## config.mk

```make
export PLATFORM = asap7
export DESIGN_NAME = zeroriscy_ppu_simd_ctrl
export DESIGN_NICKNAME = d
export VERILOG_FILES = /design/src/rtl/zeroriscy_ppu_simd_ctrl.sv
export SDC_FILE = /design/constraint.sdc
export NUM_CORES = 1
export LEC_CHECK = 0
export BUFFER_PORTS_ARGS = -buffer_cell BUFx4_ASAP7_75t_R
export CORE_UTILIZATION = 50
export CORNER = TC
export DETAILED_ROUTE_END_ITERATION = 8
export GPL_TIMING_DRIVEN = 0
export PLACE_DENSITY = 0.92
export REMOVE_ABC_BUFFERS = 1
export SETUP_SLACK_MARGIN = 40.0
export SLEW_MARGIN = 20
export SYNTH_ARGS = -nofsm -noshare
export SYNTH_HDL_FRONTEND = slang
export SYNTH_SLANG_ARGS = --single-unit
```

## constraint.sdc

```tcl
# times in ps, capacitances in fF
create_clock -name clk -period 400 [get_ports clk]
set_clock_uncertainty 15 [all_clocks]
set_input_delay 20 -clock clk [delete_from_list [all_inputs] [get_ports clk]]
set_output_delay 20 -clock clk [all_outputs]
set_load 0.5 [all_outputs]
```

## src/rtl/zeroriscy_ppu_simd_ctrl.sv

```systemverilog
// zeroriscy_ppu_simd_ctrl
// Issue/collect controller between the ID-stage PPU operand/operator signals
// and LANES posit processing units. Operands are split into equal lane slices,
// one operation is broadcast to every enabled lane, and lane results (which may
// arrive in any order and with any latency) are gathered into a registered
// packed result. Completion is signalled with a one-cycle ready pulse. A stuck
// lane is cut off by a completion timeout that raises err_o, and an in-flight
// operation can be killed with flush_i.
//
// Ports:
//   clk, rst_n        clock, asynchronous active-low reset
//   en_i              PPU instruction present in EX (held until ready_o)
//   flush_i           kill the in-flight operation
//   operand_a/b/c_i   packed operands, XLEN bits
//   operator_i        PPU operation, OP_W bits
//   lane_mask_i       per-lane participation mask
//   result_o          registered packed result
//   ready_o           one-cycle completion pulse
//   err_o             completion was forced by timeout (valid with ready_o)
//   lane_valid_o      per-lane issue strobe (registered)
//   lane_op_a/b/c_o   registered operand slices, lane i on [W*i +: W]
//   lane_operator_o   registered operator, broadcast to all lanes
//   lane_flush_o      one-cycle kill to all lanes (registered)
//   lane_valid_i      per-lane result strobe
//   lane_result_i     lane results, lane i on [W*i +: W]
module zeroriscy_ppu_simd_ctrl #(
  parameter int XLEN    = 32,
  parameter int LANES   = 2,
  // Matches PPU_OP_WIDTH of the core's PPU operator encoding.
  parameter int OP_W    = 5,
  parameter int TIMEOUT = 64
) (
  input  logic              clk,
  input  logic              rst_n,
  input  logic              en_i,
  input  logic              flush_i,
  input  logic [XLEN-1:0]   operand_a_i,
  input  logic [XLEN-1:0]   operand_b_i,
  input  logic [XLEN-1:0]   operand_c_i,
  input  logic [OP_W-1:0]   operator_i,
  input  logic [LANES-1:0]  lane_mask_i,
  output logic [XLEN-1:0]   result_o,
  output logic              ready_o,
  output logic              err_o,
  output logic [LANES-1:0]  lane_valid_o,
  output logic [XLEN-1:0]   lane_op_a_o,
  output logic [XLEN-1:0]   lane_op_b_o,
  output logic [XLEN-1:0]   lane_op_c_o,
  output logic [OP_W-1:0]   lane_operator_o,
  output logic              lane_flush_o,
  input  logic [LANES-1:0]  lane_valid_i,
  input  logic [XLEN-1:0]   lane_result_i
);

  localparam int W     = XLEN / LANES;
  localparam int CNT_W = $clog2(TIMEOUT);
  // Counter value seen during the last WAIT cycle before a forced completion.
  localparam logic [CNT_W-1:0] CNT_LAST = CNT_W'(TIMEOUT - 1);

  typedef enum logic [1:0] {
    ST_IDLE  = 2'd0,
    ST_ISSUE = 2'd1,
    ST_WAIT  = 2'd2,
    ST_DONE  = 2'd3
  } state_e;

  state_e            state_r, state_s;
  logic [LANES-1:0]  mask_r, mask_s;
  logic [LANES-1:0]  done_r, done_s;
  logic [CNT_W-1:0]  cnt_r, cnt_s;
  logic [XLEN-1:0]   result_r, result_s;
  logic [XLEN-1:0]   op_a_r, op_a_s;
  logic [XLEN-1:0]   op_b_r, op_b_s;
  logic [XLEN-1:0]   op_c_r, op_c_s;
  logic [OP_W-1:0]   operator_r, operator_s;
  logic [LANES-1:0]  lane_valid_r, lane_valid_s;
  logic              lane_flush_r, lane_flush_s;
  logic              ready_r, ready_s;
  logic              err_r, err_s;
  logic [LANES-1:0]  cap_s;
  logic              all_done_s;

  // Lanes whose result is accepted this cycle: enabled, not yet done, only while waiting.
  // A flush in the same cycle wins, so nothing is captured for a killed operation.
  always_comb begin
    cap_s = {LANES{1'b0}};
    if ((state_r == ST_WAIT) && !flush_i) begin
      cap_s = lane_valid_i & mask_r & ~done_r;
    end else begin
      cap_s = {LANES{1'b0}};
    end
  end

  // Every enabled lane has delivered, counting this cycle's captures.
  assign all_done_s = ((done_r | cap_s) == mask_r);

  // Next-state, capture and registered-output decode for the issue/collect sequence.
  always_comb begin
    state_s      = state_r;
    mask_s       = mask_r;
    done_s       = done_r;
    cnt_s        = cnt_r;
    result_s     = result_r;
    op_a_s       = op_a_r;
    op_b_s       = op_b_r;
    op_c_s       = op_c_r;
    operator_s   = operator_r;
    lane_valid_s = {LANES{1'b0}};
    lane_flush_s = 1'b0;
    ready_s      = 1'b0;
    err_s        = 1'b0;

    case (state_r)
      ST_IDLE: begin
        if (en_i && !flush_i) begin
          state_s      = ST_ISSUE;
          mask_s       = lane_mask_i;
          done_s       = {LANES{1'b0}};
          cnt_s        = {CNT_W{1'b0}};
          result_s     = {XLEN{1'b0}};
          op_a_s       = operand_a_i;
          op_b_s       = operand_b_i;
          op_c_s       = operand_c_i;
          operator_s   = operator_i;
          // Issue strobe is registered so it is high exactly during ISSUE.
          lane_valid_s = lane_mask_i;
        end else begin
          state_s = ST_IDLE;
        end
      end

      ST_ISSUE: begin
        if (flush_i) begin
          state_s      = ST_IDLE;
          lane_flush_s = 1'b1;
        end else if (mask_r == {LANES{1'b0}}) begin
          // Nothing was issued; retire immediately with an all-zero result.
          state_s = ST_DONE;
          ready_s = 1'b1;
        end else begin
          state_s = ST_WAIT;
        end
      end

      ST_WAIT: begin
        if (flush_i) begin
          state_s      = ST_IDLE;
          lane_flush_s = 1'b1;
        end else begin
          done_s = done_r | cap_s;
          // First strobe per lane wins; later strobes are already masked by done_r.
          for (int i = 0; i < LANES; i++) begin
            if (cap_s[i]) begin
              result_s[i*W +: W] = lane_result_i[i*W +: W];
            end else begin
              result_s[i*W +: W] = result_r[i*W +: W];
            end
          end
          cnt_s = cnt_r + 1'b1;
          if (all_done_s) begin
            state_s = ST_DONE;
            ready_s = 1'b1;
          end else if (cnt_r == CNT_LAST) begin
            // Missing lanes keep their zero slice.
            state_s = ST_DONE;
            ready_s = 1'b1;
            err_s   = 1'b1;
          end else begin
            state_s = ST_WAIT;
          end
        end
      end

      ST_DONE: begin
        // A flush here is ignored: the operation has already retired.
        state_s = ST_IDLE;
      end

      default: begin
        state_s = ST_IDLE;
      end
    endcase
  end

  // State, datapath and output registers with asynchronous clear.
  always_ff @(posedge clk or negedge rst_n) begin
    if (!rst_n) begin
      state_r      <= ST_IDLE;
      mask_r       <= {LANES{1'b0}};
      done_r       <= {LANES{1'b0}};
      cnt_r        <= {CNT_W{1'b0}};
      result_r     <= {XLEN{1'b0}};
      op_a_r       <= {XLEN{1'b0}};
      op_b_r       <= {XLEN{1'b0}};
      op_c_r       <= {XLEN{1'b0}};
      operator_r   <= {OP_W{1'b0}};
      lane_valid_r <= {LANES{1'b0}};
      lane_flush_r <= 1'b0;
      ready_r      <= 1'b0;
      err_r        <= 1'b0;
    end else begin
      state_r      <= state_s;
      mask_r       <= mask_s;
      done_r       <= done_s;
      cnt_r        <= cnt_s;
      result_r     <= result_s;
      op_a_r       <= op_a_s;
      op_b_r       <= op_b_s;
      op_c_r       <= op_c_s;
      operator_r   <= operator_s;
      lane_valid_r <= lane_valid_s;
      lane_flush_r <= lane_flush_s;
      ready_r      <= ready_s;
      err_r        <= err_s;
    end
  end

  assign result_o        = result_r;
  assign ready_o         = ready_r;
  assign err_o           = err_r;
  assign lane_valid_o    = lane_valid_r;
  assign lane_op_a_o     = op_a_r;
  assign lane_op_b_o     = op_b_r;
  assign lane_op_c_o     = op_c_r;
  assign lane_operator_o = operator_r;
  assign lane_flush_o    = lane_flush_r;

endmodule
```

## asap7_excerpts/config.mk

```make
# Some lines of asap7/config.mk
# The design's config.mk overrides what is set with ?=.
export DONT_USE_CELLS          = *x1p*_ASAP7* *xp*_ASAP7*
export DONT_USE_CELLS          += SDF* ICG*
export IO_PLACER_H             ?= M4
export IO_PLACER_V             ?= M5
export PLACE_DENSITY ?= 0.60
export MIN_ROUTING_LAYER       ?= M2
export MIN_CLK_ROUTING_LAYER   ?= M4
export MAX_ROUTING_LAYER       ?= M7
```

## asap7_excerpts/tech.lef

```lef
# Some lines of asap7/lef/asap7_tech_1x_201209.lef
LAYER M1
  TYPE ROUTING ;
  DIRECTION VERTICAL ;
  PITCH 0.036 ;
  WIDTH 0.018 ;
END M1
LAYER M2
  TYPE ROUTING ;
  DIRECTION HORIZONTAL ;
  WIDTH 0.018 ;
  PITCH 0.045 0.036 ;
END M2
LAYER M3
  TYPE ROUTING ;
  DIRECTION VERTICAL ;
  PITCH 0.036 ;
  WIDTH 0.018 ;
END M3
LAYER M4
  TYPE ROUTING ;
  DIRECTION HORIZONTAL ;
  PITCH 0.048 ;
  WIDTH 0.024 ;
END M4
LAYER M5
  TYPE ROUTING ;
  DIRECTION VERTICAL ;
  PITCH 0.048 ;
  WIDTH 0.024 ;
END M5
LAYER M6
  TYPE ROUTING ;
  DIRECTION HORIZONTAL ;
  PITCH 0.064 ;
  WIDTH 0.032 ;
END M6
LAYER M7
  TYPE ROUTING ;
  DIRECTION VERTICAL ;
  PITCH 0.064 ;
  WIDTH 0.032 ;
  TYPE ROUTING ;
  DIRECTION VERTICAL ;
END M7
# Some lines of asap7/lef/asap7sc7p5t_28_R_1x_220121a.lef
SITE asap7sc7p5t
  CLASS CORE ;
  SIZE 0.054 BY 0.270 ;
END asap7sc7p5t
```

## asap7_excerpts/setRC.tcl

```tcl
# Some lines of asap7/setRC.tcl
# kohm/um and fF/um, for estimates until the routed wires are extracted.
set_layer_rc -layer M2 -resistance 4.62311E-02 -capacitance 1.84542E-01
set_layer_rc -layer M3 -resistance 3.63251E-02 -capacitance 1.53955E-01
set_layer_rc -layer M4 -resistance 2.03083E-02 -capacitance 1.89434E-01
set_layer_rc -layer M5 -resistance 1.93005E-02 -capacitance 1.71593E-01
set_layer_rc -layer M6 -resistance 1.18619E-02 -capacitance 1.76146E-01
set_layer_rc -layer M7 -resistance 1.25311E-02 -capacitance 1.47030E-01
set_wire_rc -signal -resistance 3.23151E-02 -capacitance 1.73323E-01
set_wire_rc -clock -resistance 5.13971E-02 -capacitance 1.44549E-01
```

## asap7_excerpts/cells.lib

```liberty
/* Excerpt of the cell library that the flow read, with its values unchanged. Cells: for some kinds
   of gate, the type with the most total area after synthesis of the first run. It also covers part
   of the worst setup path after synthesis of the first run. Delay tables are given for some arcs of
   that path. Units and nominal conditions, the same in each file, are given once. Other cells,
   attributes and tables are omitted. */
/* asap7/lib/NLDM/asap7sc7p5t_AO_RVT_TT_nldm_211120.lib.gz */
library (asap7sc7p5t_AO_RVT_TT_nldm_211120) {
  delay_model : table_lookup;
  capacitive_load_unit (1,ff);
  leakage_power_unit : "1pW";
  time_unit : "1ps";
  voltage_unit : "1V";
  nom_temperature : 25;
  nom_voltage : 0.7;
  operating_conditions (PVT_0P7V_25C) {
    process : 1;
    temperature : 25;
    voltage : 0.7;
  }
  cell (AO21x1_ASAP7_75t_R) {
    area : 0.08748;
    leakage_power () {
      value : 121.333;
    }
    pin (Y) {
      direction : output;
      function : "(A1 * A2) + (B)";
    }
    pin (A1) {
      direction : input;
      capacitance : 0.556025;
    }
    pin (A2) {
      direction : input;
      capacitance : 0.57002;
    }
    pin (B) {
      direction : input;
      capacitance : 0.570737;
    }
  }
}
/* asap7/lib/NLDM/asap7sc7p5t_INVBUF_RVT_TT_nldm_220122.lib.gz */
library (asap7sc7p5t_INVBUF_RVT_TT_nldm_211120) {
  lu_table_template (delay_template_7x7_x1) {
    variable_1 : input_net_transition;
    variable_2 : total_output_net_capacitance;
  }
  cell (BUFx6f_ASAP7_75t_R) {
    area : 0.1458;
    pin (Y) {
      direction : output;
      function : "A";
      timing () {
        related_pin : "A";
        timing_sense : positive_unate;
        timing_type : combinational;
        cell_fall (delay_template_7x7_x1) {
          index_1 ("5, 10, 20, 40, 80, 160, 320");
          index_2 ("2.88, 5.76, 11.52, 23.04, 46.08, 92.16, 184.32");
          values ( \
            "15.8558, 18.1043, 21.8641, 28.5753, 41.4033, 66.7055, 117.228", \
            "17.6858, 19.9362, 23.7036, 30.4251, 43.2495, 68.5685, 119.083", \
            "21.2604, 23.4789, 27.2467, 33.9522, 46.7578, 72.028, 122.543", \
            "27.2737, 29.6023, 33.501, 40.2615, 53.0502, 78.4474, 128.971", \
            "35.5785, 38.1133, 42.1747, 49.1103, 61.9839, 87.2891, 137.748", \
            "46.8189, 49.6562, 54.0969, 61.3466, 74.2953, 99.6163, 150.213", \
            "62.2754, 65.5446, 70.569, 78.3292, 91.6669, 116.761, 167" \
          );
        }
      }
    }
    pin (A) {
      direction : input;
      capacitance : 1.20287;
    }
  }
  cell (INVx1_ASAP7_75t_R) {
    area : 0.04374;
    leakage_power () {
      value : 51.1588;
    }
    pin (Y) {
      direction : output;
      function : "!A";
    }
    pin (A) {
      direction : input;
      capacitance : 0.619928;
    }
  }
  cell (INVx3_ASAP7_75t_R) {
    area : 0.0729;
    pin (Y) {
      direction : output;
      function : "!A";
      timing () {
        related_pin : "A";
        timing_sense : negative_unate;
        timing_type : combinational;
        cell_fall (delay_template_7x7_x1) {
          index_1 ("5, 10, 20, 40, 80, 160, 320");
          index_2 ("1.44, 2.88, 5.76, 11.52, 23.04, 46.08, 92.16");
          values ( \
            "5.02483, 6.60537, 9.76791, 16.0529, 28.5313, 53.49, 103.442", \
            "6.43062, 8.34563, 11.4836, 17.7814, 30.2874, 55.1746, 105.261", \
            "8.38607, 10.9878, 14.9703, 21.4408, 33.7908, 58.6813, 108.671", \
            "10.9016, 14.5221, 19.9901, 28.1584, 40.9919, 65.9456, 115.663", \
            "14.0775, 19.1248, 26.7309, 38.0251, 54.6368, 79.9239, 129.536", \
            "18.0532, 24.9279, 35.4328, 51.2369, 74.2073, 107.778, 158.647", \
            "22.4354, 31.8208, 46.311, 68.1924, 99.9926, 145.174, 213.178" \
          );
        }
      }
    }
    pin (A) {
      direction : input;
      capacitance : 1.76686;
    }
  }
}
/* asap7/lib/NLDM/asap7sc7p5t_SEQ_RVT_TT_nldm_220123.lib */
library (asap7sc7p5t_SEQ_RVT_TT_nldm_220123) {
  cell (DFFASRHQNx1_ASAP7_75t_R) {
    area : 0.37908;
    leakage_power () {
      value : 288.555;
    }
    pin (QN) {
      direction : output;
      function : "IQN";
    }
    pin (CLK) {
      direction : input;
      capacitance : 0.462899;
    }
    pin (D) {
      direction : input;
      capacitance : 0.561679;
    }
    pin (RESETN) {
      direction : input;
      capacitance : 0.73979;
    }
    pin (SETN) {
      direction : input;
      capacitance : 1.07945;
    }
    ff (IQN,IQNN) {
      clear : "!SETN";
      clocked_on : "CLK";
      next_state : "!D";
      preset : "!RESETN";
    }
  }
}
/* asap7/lib/NLDM/asap7sc7p5t_SIMPLE_RVT_TT_nldm_211120.lib.gz */
library (asap7sc7p5t_SIMPLE_RVT_TT_nldm_211120) {
  lu_table_template (delay_template_7x7_x1) {
    variable_1 : input_net_transition;
    variable_2 : total_output_net_capacitance;
  }
  cell (AND2x2_ASAP7_75t_R) {
    area : 0.08748;
    leakage_power () {
      value : 149.786;
    }
    pin (Y) {
      direction : output;
      function : "(A * B)";
    }
    pin (A) {
      direction : input;
      capacitance : 0.483326;
    }
    pin (B) {
      direction : input;
      capacitance : 0.526322;
    }
  }
  cell (OR5x1_ASAP7_75t_R) {
    area : 0.11664;
    pin (Y) {
      direction : output;
      function : "(A) + (B) + (C) + (D) + (E)";
      timing () {
        related_pin : "E";
        timing_sense : positive_unate;
        timing_type : combinational;
        cell_fall (delay_template_7x7_x1) {
          index_1 ("5, 10, 20, 40, 80, 160, 320");
          index_2 ("0.72, 1.44, 2.88, 5.76, 11.52, 23.04, 46.08");
          values ( \
            "45.4282, 49.9858, 57.2298, 69.0952, 89.6148, 127.793, 202.651", \
            "46.5301, 51.051, 58.3369, 70.1981, 90.7104, 128.885, 203.747", \
            "48.4148, 52.9409, 60.2208, 72.0801, 92.6114, 130.787, 205.631", \
            "51.6454, 56.1852, 63.4548, 75.3126, 95.836, 134.026, 208.878", \
            "56.4926, 61.1164, 68.4875, 80.4544, 101.062, 139.182, 214.048", \
            "62.7173, 67.5539, 75.1443, 87.3886, 108.389, 146.953, 221.826", \
            "71.0968, 76.2651, 84.3625, 97.1768, 118.579, 157.382, 232.573" \
          );
        }
      }
    }
    pin (A) {
      direction : input;
      capacitance : 0.516661;
    }
    pin (B) {
      direction : input;
      capacitance : 0.469667;
    }
    pin (C) {
      direction : input;
      capacitance : 0.468006;
    }
    pin (D) {
      direction : input;
      capacitance : 0.468636;
    }
    pin (E) {
      direction : input;
      capacitance : 0.505944;
    }
  }
}
```

# Cells and area after synthesis of the first run, for the excerpt's cell types
# synth_cell_usage
cell	n	area_um2
DFFASRHQNx1	150	56.862
AO21x1	106	9.273
AND2x2	105	9.185
INVx1	182	7.961
OR5x1	4	0.467
BUFx6f	2	0.292
INVx3	1	0.073
other types (18)	133	12.801
all cells	683	96.913

# Worst setup path after synthesis of the first run, arc by arc
# Ideal clock, no wire load.
# synth_launch
path_type	register to register
launch_clk_at_ps	0.0
# synth_path_arcs
cell	pins	edges	in_slew_ps	load_cap_fF	cell_delay_ps	t_out_ps
DFFASRHQNx1	CLK->QN	rise->rise	0.0	5.38	75.5	75.5
INVx3	A->Y	rise->fall	60.1	2.62	16.1	91.6
OR5x1	E->Y	fall->fall	18.3	3.45	62.3	153.9
OA21x2	A2->Y	fall->fall	35.5	4.52	39.7	193.5
BUFx6f	A->Y	fall->fall	21.9	5.53	23.9	217.4
OR3x1	C->Y	fall->fall	11.2	1.25	32.0	249.4
OAI21x1	B->Y	fall->rise	15.6	0.56	8.6	258.0
# synth_capture
t_arrival_ps	258.0
t_required_ps	358.1
slack_ps	100.1

==> results of run 1 <==
state kept, by name, indices dropped and copies added (netlist names):
signal / flops
mask_r: 2
state_r: 2
lane_op_b_o: 32
lane_flush_o: 1
lane_operator_o: 5
ready_o: 1
err_o: 1
lane_op_a_o: 32
result_o: 32
cnt_r: 6
done_r: 2
lane_valid_o: 2
lane_op_c_o: 32
metal layers:
metal | up-vias | GRT usage | part of all wire
M1 | 3607 | - | -
M3 | 1331 | 0.325 | 0.51
M7 | - | 0 | 0.00074
M5 | 2 | 0.0501 | 0.059
M4 | 220 | 0.0887 | 0.17
M2 | 5569 | 0.305 | 0.25
M6 | 2 | 0 | 0
metrics by stage:
stage | instance area [sq um] | TNS [ps] | cells
2_1_floorplan | 101 | -14633 | 800
3_3_place_gp | 132 | -30778 | 1180
3_5_place_dp | 136 | 0 | 1199
4_1_cts | 159 | 0 | 1478
5_1_grt | 171 | 0 | 1647
6_report | 171 | 0 | 1647
power by group through the flow:
stage | logic (uW) | registers [uW] | clock network [uW]
2_1_floorplan | 438 | 766 | 0
4_1_cts | 932 | 770 | 407
5_1_grt | 1060 | 797 | 426
3_5_place_dp | 873 | 778 | 0
3_3_place_gp | 860 | 773 | 0
6_report | 1040 | 792 | 416
worst max path at each step:
stage                from         endpoint  cells past startpoint
3_3_place_gp   state_r[1]     result_o[30]                      4
2_1_floorplan  state_r[1]     result_o[16]                      4
4_1_cts        state_r[1]  lane_op_c_o[12]                      7
6_report       state_r[0]  lane_op_c_o[20]                      8
5_1_grt        state_r[0]  lane_op_c_o[10]                      8
3_5_place_dp   state_r[1]         cnt_r[4]                      6
critical path: cells and delay by family (launching register included):
| kind | cells | cell delay (ps) |
|---|---|---|
| simple gates | 2 | 84 |
| buf+inv | 5 | 122 |
| flops | 1 | 83 |
| compound gates | 1 | 19 |
area by class of cell:
class | instances | area (sq um) | area share
inverter | 183 | 8.03 | 0.0468
tie | 150 | 6.56 | 0.0383
sequential | 150 | 56.9 | 0.332
clock inverter | 11 | 1.52 | 0.00884
multi-input combinational | 317 | 29.4 | 0.172
tap | 102 | 2.97 | 0.0173
timing repair buffer | 713 | 62.1 | 0.362
clock buffer | 21 | 3.97 | 0.0231
synthesized netlist by cell type, types with 3 or more instances:
cell type | n | share of area
OR3x1 | 35 | 0.032
OAI21x1 | 34 | 0.041
AO21x1 | 106 | 0.096
NOR2x1 | 3 | 0.0027
AOI21x1 | 3 | 0.0036
OR5x1 | 4 | 0.0048
BUFx2 | 26 | 0.020
DFFASRHQNx1 | 150 | 0.59
INVx1 | 182 | 0.082
AND3x1 | 3 | 0.0027
OR2x2 | 3 | 0.0027
NAND2x1 | 5 | 0.0045
AND2x2 | 105 | 0.095
OA21x2 | 6 | 0.0063
BUFx3 | 4 | 0.0036
cell families after synthesis:
kind of cell,Yosys count
flops,150
other cells,1
compound gates,151
buf+inv,215
simple gates,163
xor+xnor,3
==> results.md, run 1 <==
* Share of post-route cells with drive strength above 1 at 0.559
* # IOs at 279
* Net Sw Power at 758 uW
* WL per Instance at 2.46 microns
* Finish-stage setup viols at 0
* First-pass GRT wire length at 4.87 mm
* Post-DRT Antenna Nets at 0
* Simple-gate share of the synthesized area at 0.149
* Clock Tree Buf Depth at 2
* Ant. Diodes at 0
* Share of synthesized cell area in full adder, half adder and majority cells at 0
* Commonest non-fill, non-tap cell in the layout: BUFx2
* Slew @ Worst Pin at 240 ps
* Vias in the first global route at 9040
* Clk Latency, worst-skew pair at 84 ps
* Max Slew Vio Count at 0
* Most frequent cells in the layout: BUFx2, BUFx4, INVx1
* Starting Density at 0.507
* Vias at 10700
* M3 WL post-DR at 2.09 mm
* # port buffers at 278
* Fin crit period at 358 ps
* Max Cap Violations at 0
* Sinks on Clock Net at 150
* P_leak at 0.147 uW
* Power per cell area at 13100 nW/um^2
* Combinational share of power at 0.462
* Drt first pass iters at 4
* Critical path data arrival time at 407 ps
* Initial DRC Count at 304
* Worst IR Drop VDD at 4860 uV
* CP Cell Sequence: AND4x1 > BUFx6f > BUFx6f > BUFx6f > BUFx6f > AND2x2 > BUFx2 > AO21x1
* DRC Markers at 0
* Detailed Route WL at 4.06 mm
* Nets at 1673
* Critical path peak fanout at 16
* Post-CTS resize count at 0
* Die height at 15.9 microns
* Reg power frac at 0.353
* Switching part of the total at 0.338
* Pwr Total at 2250 uW
* Rows at 51
* Post-CTS Setup Inserts at 0
* Crit path required time at 449 ps
* Core area at 191 sq um
* Largest net degree at the start of global routing at 55
* Worst Hold Path Cells at 5
* Worst r2r src: state_r[0]
* Synth warn at 1
* Hold Crit Endpoint: lane_op_a_o[21]
* RD Place Congestion at 0.559
* Avg Cell Area, Syn at 0.142 sq um
* Reg clk slew, reported paths at 17 ps
* Type of the worst setup path: reg -> reg
* Hold slack final at 2.14 ps
* Post-Synthesis Cells at 683
* Final-report hold violation count at 0
* FMAX at 2.79 GHz
* Setup crit start kind: flop
* Register area share after synthesis at 0.587
* Post-Syn Area at 96.9 sq um
* Core Util, Final at 0.897
* Die area at 254 sq um
* Rel. slew slack at 0.249
* Min-Delay Startpoint: operand_a_i[21]
* Post-synthesis compound-gate area fraction at 0.150
* Grt ovf at 0
* Int Pwr at 1490 uW
* GRT Total Usage at 0.156
* Asr flop ratio synth at 1.00
* RSZ-0062 raised after global routing: false
* CTS tree: done
* Die W at 15.9 microns
* Clock power frac at 0.185
* Library cells used by synthesis at 25
* Worst reg-to-reg path cell count at 8
* Result of the run: finished clean
* Wire length on M2 at 1.03 mm
* Htree depth at 4
* Crit end category: flop
* Root Driver: BUFx4
* P&R area growth vs syn at 76.9%
* CTS Buf Count at 17
* Synth Flop Type: DFFASRHQNx1
* Crit-path max cell delay at 83 ps
* End of the worst register-to-register path: lane_op_c_o[20]
* R2R setup slack at 42 ps
* XOR/XNOR Fraction of Synth Area at 0.00496
* Final worst-path cycle share at 0.895
* Dpl ws at 65.8 ps
* Post-CTS Hold Buffers at 247
* Seq cells post-synth at 150
* Min-Delay Path Class: in -> reg
* Drt via density at 6.52
* # fillers at 528
* Final WS setup at 42.1 ps
* Cell mode on critical path: BUFx6f
* Crit-path slowest cell: DFFASRHQNx1
* M4 Wirelength at 700 microns
* Combinational family with the most area after synthesis: compound AO/OA/AOI/OAI gates
* DP Wirelength at 1.80 mm
(Power assumes the default switching activity.)
==> run 2, diff against run 1 <==
==> constraint.sdc (replaced) <==
# times in ps, capacitances in fF
create_clock -name clk -period 400 [get_ports clk]
set_clock_uncertainty 15 [all_clocks]
set_input_delay 60 -clock clk [delete_from_list [all_inputs] [get_ports clk]]
set_output_delay 60 -clock clk [all_outputs]
set_load 0.5 [all_outputs]
==> run 2 against run 1 <==
Compared with the run above: via count decreased by 28%; flip-flop and latch count unchanged; setup slack improved by 16 ps; clock power decreased by 3%; register-to-register slack improved by 16 ps; largest power group unchanged; routed wire length decreased by 40%; sequential power decreased by 2.8%; global-route usage decreased by 3.8 points; power decreased by 8.2%; fmax increased by 4.8%; largest cell class is now sequential cells; non-clock buffer count decreased by 358; die area unchanged.
==> results.md, run 2 (synthesized netlist as in run 1, its figures left out) <==
* Ant. Diodes at 0 (unchanged)
* First-pass GRT wire length at 3.78 mm (was 4.87 mm)
* Fin area at 145 sq um (was 171 sq um)
* Die height at 15.9 microns (unchanged)
* Setup crit start kind: flop (unchanged)
* Final worst-path cycle share at 0.854 (was 0.895)
* R2R setup slack at 58 ps (was 42 ps)
* Post-DRT Antenna Nets at 0 (unchanged)
* P_leak at 0.118 uW (was 0.147 uW)
* Final Non-Filler Cells at 1289 (was 1647)
* Detailed Route WL at 2.43 mm (was 4.06 mm)
* Sinks on Clock Net at 150 (unchanged)
* Starting Density at 0.507 (unchanged)
* Fin crit period at 342 ps (was 358 ps)
* DP Wirelength at 1.80 mm (unchanged)
* Combinational share of power at 0.431 (was 0.462)
* CTS tree: done (unchanged)
* Vias in the first global route at 7575 (was 9040)
* Crit path required time at 460 ps (was 449 ps)
* Result of the run: finished clean (unchanged)
* Switching part of the total at 0.309 (was 0.338)
* Int Pwr at 1430 uW (was 1490 uW)
* Max Cap Violations at 0 (unchanged)
* Rows at 51 (unchanged)
* M4 Wirelength at 459 microns (was 700 microns)
* Vias at 7778 (was 10700)
* Post-CTS Setup Inserts at 0 (unchanged)
* Rel. slew slack at 0.273 (was 0.249)
* Drt via density at 6.03 (was 6.52)
* Post-place instance area at 136 sq um (unchanged)
* M3 WL post-DR at 1.12 mm (was 2.09 mm)
* Htree depth at 4 (unchanged)
* Core area at 191 sq um (unchanged)
* Reg clk slew, reported paths at 18 ps (was 17 ps)
* GRT Total Usage at 0.118 (was 0.156)
* WL per Instance at 1.89 microns (was 2.46 microns)
* DRC Markers at 0 (unchanged)
* Grt ovf at 0 (unchanged)
* Finish-stage setup viols at 0 (unchanged)
* # IOs at 279 (unchanged)
* Critical path data arrival time at 401 ps (was 407 ps)
* Nets at 1315 (was 1673)
* Slew @ Worst Pin at 233 ps (was 240 ps)
* Die W at 15.9 microns (unchanged)
* Min-Delay Path Class: in -> reg (unchanged)
* Worst IR Drop VDD at 5010 uV (was 4860 uV)
* Final-report hold violation count at 0 (unchanged)
* CTS Buf Count at 17 (unchanged)
* Type of the worst setup path: reg -> reg (unchanged)
* Wire length on M2 at 704 microns (was 1.03 mm)
* Hold slack final at 3.08 ps (was 2.14 ps)
* Share of post-route cells with drive strength above 1 at 0.425 (was 0.559)
* Crit end category: flop (unchanged)
* Largest net degree at the start of global routing at 55 (unchanged)
* P&R area growth vs syn at 50.0% (was 76.9%)
* FMAX at 2.93 GHz (was 2.79 GHz)
* Root Driver: BUFx4 (unchanged)
* Power per cell area at 14200 nW/um^2 (was 13100 nW/um^2)
* Net Sw Power at 636 uW (was 758 uW)
* Critical path peak fanout at 15 (was 16)
* Clock power frac at 0.195 (was 0.185)
* Clock Tree Buf Depth at 2 (unchanged)
* RD Place Congestion at 0.559 (unchanged)
* Max Slew Vio Count at 0 (unchanged)
* Core Util, Final at 0.761 (was 0.897)
* RSZ-0062 raised after global routing: false (unchanged)
* Commonest non-fill, non-tap cell in the layout: BUFx4 (was BUFx2)
* Clk Latency, worst-skew pair at 83 ps (was 84 ps)
* Reg power frac at 0.373 (was 0.353)
* Most frequent cells in the layout: BUFx4, INVx1, DFFASRHQNx1, TIEHIx1, AO21x1 (was BUFx2, BUFx4, INVx1)
* Post-Place Cells at 1199 (unchanged)
* # port buffers at 278 (unchanged)
* Initial DRC Count at 228 (was 304)
* Drt first pass iters at 3 (was 4)
* Die area at 254 sq um (unchanged)
-- run 2: cell types whose count changed in the layout (fill, tap and decap cells not counted) --
cell / change
BUFx2: -358
-- run 2: what timing repair did --
action,in CTS,in global routing
hold buffers,47,11
resized for setup,0,0
endpoints found under the setup margin,0,0
endpoints found under the hold margin,69,11
-- run 2: layout make-up --
class                           instances  area, sq um
Tie cell                              150         6.56
Clock inverter                         11         1.52
Tap cell                              102         2.97
Inverter                              183         8.03
Multi-Input combinational cell        317         29.4
Timing Repair Buffer                  355         36.0
Fill cell                             746         45.7
Clock buffer                           21         3.97
Sequential cell                       150         56.9
-- run 2: critical path: stages (launching register included) --
cell         delay [ps]
DFFASRHQNx1          79
INVx1                29
OR4x1                68
BUFx6f               38
BUFx6f               26
BUFx6f               24
BUFx6f               25
AO21x1               24
-- run 2: power by group through the flow --
stage / sequential [uW] / combinational (uW) / clock (uW)
6_report: 770 / 889 / 403
5_1_grt: 779 / 931 / 419
4_1_cts: 770 / 889 / 407
3_5_place_dp: 778 / 873 / 0
3_3_place_gp: 773 / 860 / 0
2_1_floorplan: 766 / 438 / 0
-- run 2: worst paths after layout --
| kind | startpoint | endpoint | cells after the start |
|---|---|---|---|
| setup / recovery | state_r[1] | lane_op_c_o[12] | 7 |
| hold reg to reg | result_o[27] | result_o[27] | 1 |
| setup reg to reg | state_r[1] | lane_op_c_o[12] | 7 |
| min in group asynchronous | rst_n | result_o[20] | 4 |
| max in group asynchronous | rst_n | lane_op_c_o[1] | 5 |
| hold / removal | operand_a_i[3] | lane_op_a_o[3] | 3 |
-- run 2: routing by layer --
metal | up-vias | global-route usage | part of all wire
M1 | 2891 | - | -
M3 | 690 | 0.228 | 0.46
M5 | 2 | 0.0414 | 0.060
M7 | - | 0 | 0
M6 | 0 | 0 | 0
M4 | 143 | 0.0811 | 0.19
M2 | 4052 | 0.235 | 0.29
-- run 2: stage by stage --
stage	power, uW	TNS, ps	setup WS, ps
after global routing	2130	0	48.6
after global placement	1630	-31090	-386
after floorplan	1200	-14633	-223
final	2060	0	58.4
after CTS	2070	0	63.7
after detailed placement	1650	0	56.2
==> run 3, diff against run 2 <==
- RECOVER_POWER: default -> 100
- TNS_END_PERCENT: default -> 1
==> run 3 against run 2 <==
Compared with the run above: routed wire length shrank 0.12%; first-iteration DRC count is 3.5% higher; combinational power shrank 2%; flip-flop and latch count unchanged; hold slack lost 0.085 ps; fmax shrank 5.5%; non-clock buffer count unchanged; via count decreased by 0.54%; cell count unchanged.
==> results.md, run 3 (synthesized netlist as in run 1, its figures left out) <==
* Result of the run: finished clean (unchanged)
* Rel. slew slack at 0.222 (was 0.273)
* RSZ-0062 raised after global routing: false (unchanged)
* GRT Total Usage at 0.118 (unchanged)
* Post-Place Cells at 1199 (unchanged)
* Crit end category: flop (unchanged)
* Fin crit period at 362 ps (was 342 ps)
* CP Cell Sequence: AND4x1 > BUFx2 > BUFx2 > BUFx2 > AND2x2 > AO21x1 (was INVx1 > OR4x1 > BUFx6f > BUFx6f > BUFx6f > BUFx6f > AO21x1)
* # IOs at 279 (unchanged)
* Vias at 7736 (was 7778)
* Final worst-path cycle share at 0.904 (was 0.854)
* Max Cap Violations at 0 (unchanged)
* DP Wirelength at 1.80 mm (unchanged)
* DRC Markers at 0 (unchanged)
* Commonest non-fill, non-tap cell in the layout: BUFx4 (unchanged)
* Reg clk slew, reported paths at 18 ps (about the same)
* Post-place instance area at 136 sq um (unchanged)
* WL per Instance at 1.88 microns (was 1.89 microns)
* Die W at 15.9 microns (unchanged)
* Initial DRC Count at 236 (was 228)
* Crit-path max cell delay at 83 ps (was 79 ps)
* Vias in the first global route at 7575 (unchanged)
* P_leak at 0.114 uW (was 0.118 uW)
* RD Place Congestion at 0.559 (unchanged)
* Clk Latency, worst-skew pair at 83 ps (about the same)
* Ant. Diodes at 0 (unchanged)
* FMAX at 2.77 GHz (was 2.93 GHz)
* Critical path peak fanout at 17 (was 15)
* CTS tree: done (unchanged)
* Final WS setup at 38.4 ps (was 58.4 ps)
* CTS Buf Count at 17 (unchanged)
* Core area at 191 sq um (unchanged)
* Setup crit start kind: flop (unchanged)
* Final Non-Filler Cells at 1289 (unchanged)
* Clock Tree Buf Depth at 2 (unchanged)
* Grt ovf at 0 (unchanged)
* Min-Delay Path Class: in -> reg (unchanged)
* Starting Density at 0.507 (unchanged)
* Rows at 51 (unchanged)
* Power per cell area at 14200 nW/um^2 (about the same)
* Crit path required time at 448 ps (was 460 ps)
* Cell mode on critical path: BUFx2 (was BUFx6f)
* Sinks on Clock Net at 150 (unchanged)
* Slew @ Worst Pin at 249 ps (was 233 ps)
* Type of the worst setup path: reg -> reg (unchanged)
* # port buffers at 278 (unchanged)
* Die area at 254 sq um (unchanged)
* Root Driver: BUFx4 (unchanged)
* Core Util, Final at 0.753 (was 0.761)
* Critical path data arrival time at 409 ps (was 401 ps)
* P&R area growth vs syn at 48.4% (was 50.0%)
* Die height at 15.9 microns (unchanged)
* Share of post-route cells with drive strength above 1 at 0.425 (unchanged)
* Final-report hold violation count at 0 (unchanged)
* Fin area at 144 sq um (was 145 sq um)
* Drt first pass iters at 4 (was 3)
* Worst IR Drop VDD at 4970 uV (was 5010 uV)
* Htree depth at 4 (unchanged)
* Setup TNS at 0 ps (unchanged)
* Post-DRT Antenna Nets at 0 (unchanged)
* Largest net degree at the start of global routing at 55 (unchanged)
* Finish-stage setup viols at 0 (unchanged)
* First-pass GRT wire length at 3.78 mm (unchanged)
* Crit-path slowest cell: DFFASRHQNx1 (unchanged)
* Dpl ws at 56.2 ps (unchanged)
* Detailed Route WL at 2.43 mm (about the same)
* Nets at 1315 (unchanged)
* Max Slew Vio Count at 0 (unchanged)
* Drt via density at 6.00 (was 6.03)
* Most frequent cells in the layout: BUFx4, INVx1, DFFASRHQNx1, TIEHIx1, AO21x1 (unchanged)
==> run 3: report_power, final <==
group	internal, uW	switching, uW	total [uW]	leakage [uW]
Combinational	515	360	875	0.0827
Clock	218	185	403	0.00717
Sequential	681	89.5	770	0.0244
Total	1410	635	2050	0.114
==> run 3: repair_timing <==
item | in CTS | in global routing
resized for setup | 0 | 0
endpoints found under the hold margin | 69 | 11
setup buffers | 0 | 0
hold buffers | 47 | 11
setup endpoints to repair | 0 | 0
==> run 3: worst max-delay path, delay by kind of cell (launching register included) <==
family / cells / cell delay [ps]
AOI/OAI and AO/OA: 1 / 17
DFF: 1 / 83
and+or+nand+nor: 2 / 82
buffers and inverters: 3 / 140
==> run 3: worst paths after layout <==
| path | startpoint | slack (ps) | cells past startpoint | end |
|---|---|---|---|---|
| max | state_r[0] | 38 | 6 | lane_op_c_o[12] |
| min | operand_a_i[3] | 3 | 3 | lane_op_a_o[3] |
| max reg2reg | state_r[0] | 38 | 6 | lane_op_c_o[12] |
| min reg2reg | result_o[27] | 41 | 1 | result_o[27] |
| max in group asynchronous | rst_n | 179 | 5 | lane_op_c_o[1] |
| min in group asynchronous | rst_n | 30 | 4 | result_o[23] |
==> run 3: layout make-up <==
cell class | instances | area (sq um)
Tap cell | 102 | 2.97
Clock inverter | 11 | 1.52
Sequential cell | 150 | 56.9
Clock buffer | 21 | 3.97
Inverter | 183 | 8.03
Multi-Input combinational cell | 317 | 29.4
Timing Repair Buffer | 355 | 34.5
Fill cell | 768 | 47.3
Tie cell | 150 | 6.56
==> run 3: metrics by stage <==
stage	power (uW)	hold slack [ps]
after floorplan	1200	23.8
after global placement	1630	40.9
after detailed placement	1650	41.4
after CTS	2070	0.0169
after global routing	2120	0.0486
final	2050	2.99
==> run 3: per-layer routing <==
metal	wire (microns)	track usage	part of all wire	vias to the layer above
M5	146	0.0414	0.060	2
M3	1120	0.228	0.46	697
M7	0	0	0	-
M6	0	0	0	0
M4	463	0.0811	0.19	143
M1	-	-	-	2891
M2	696	0.235	0.29	4003
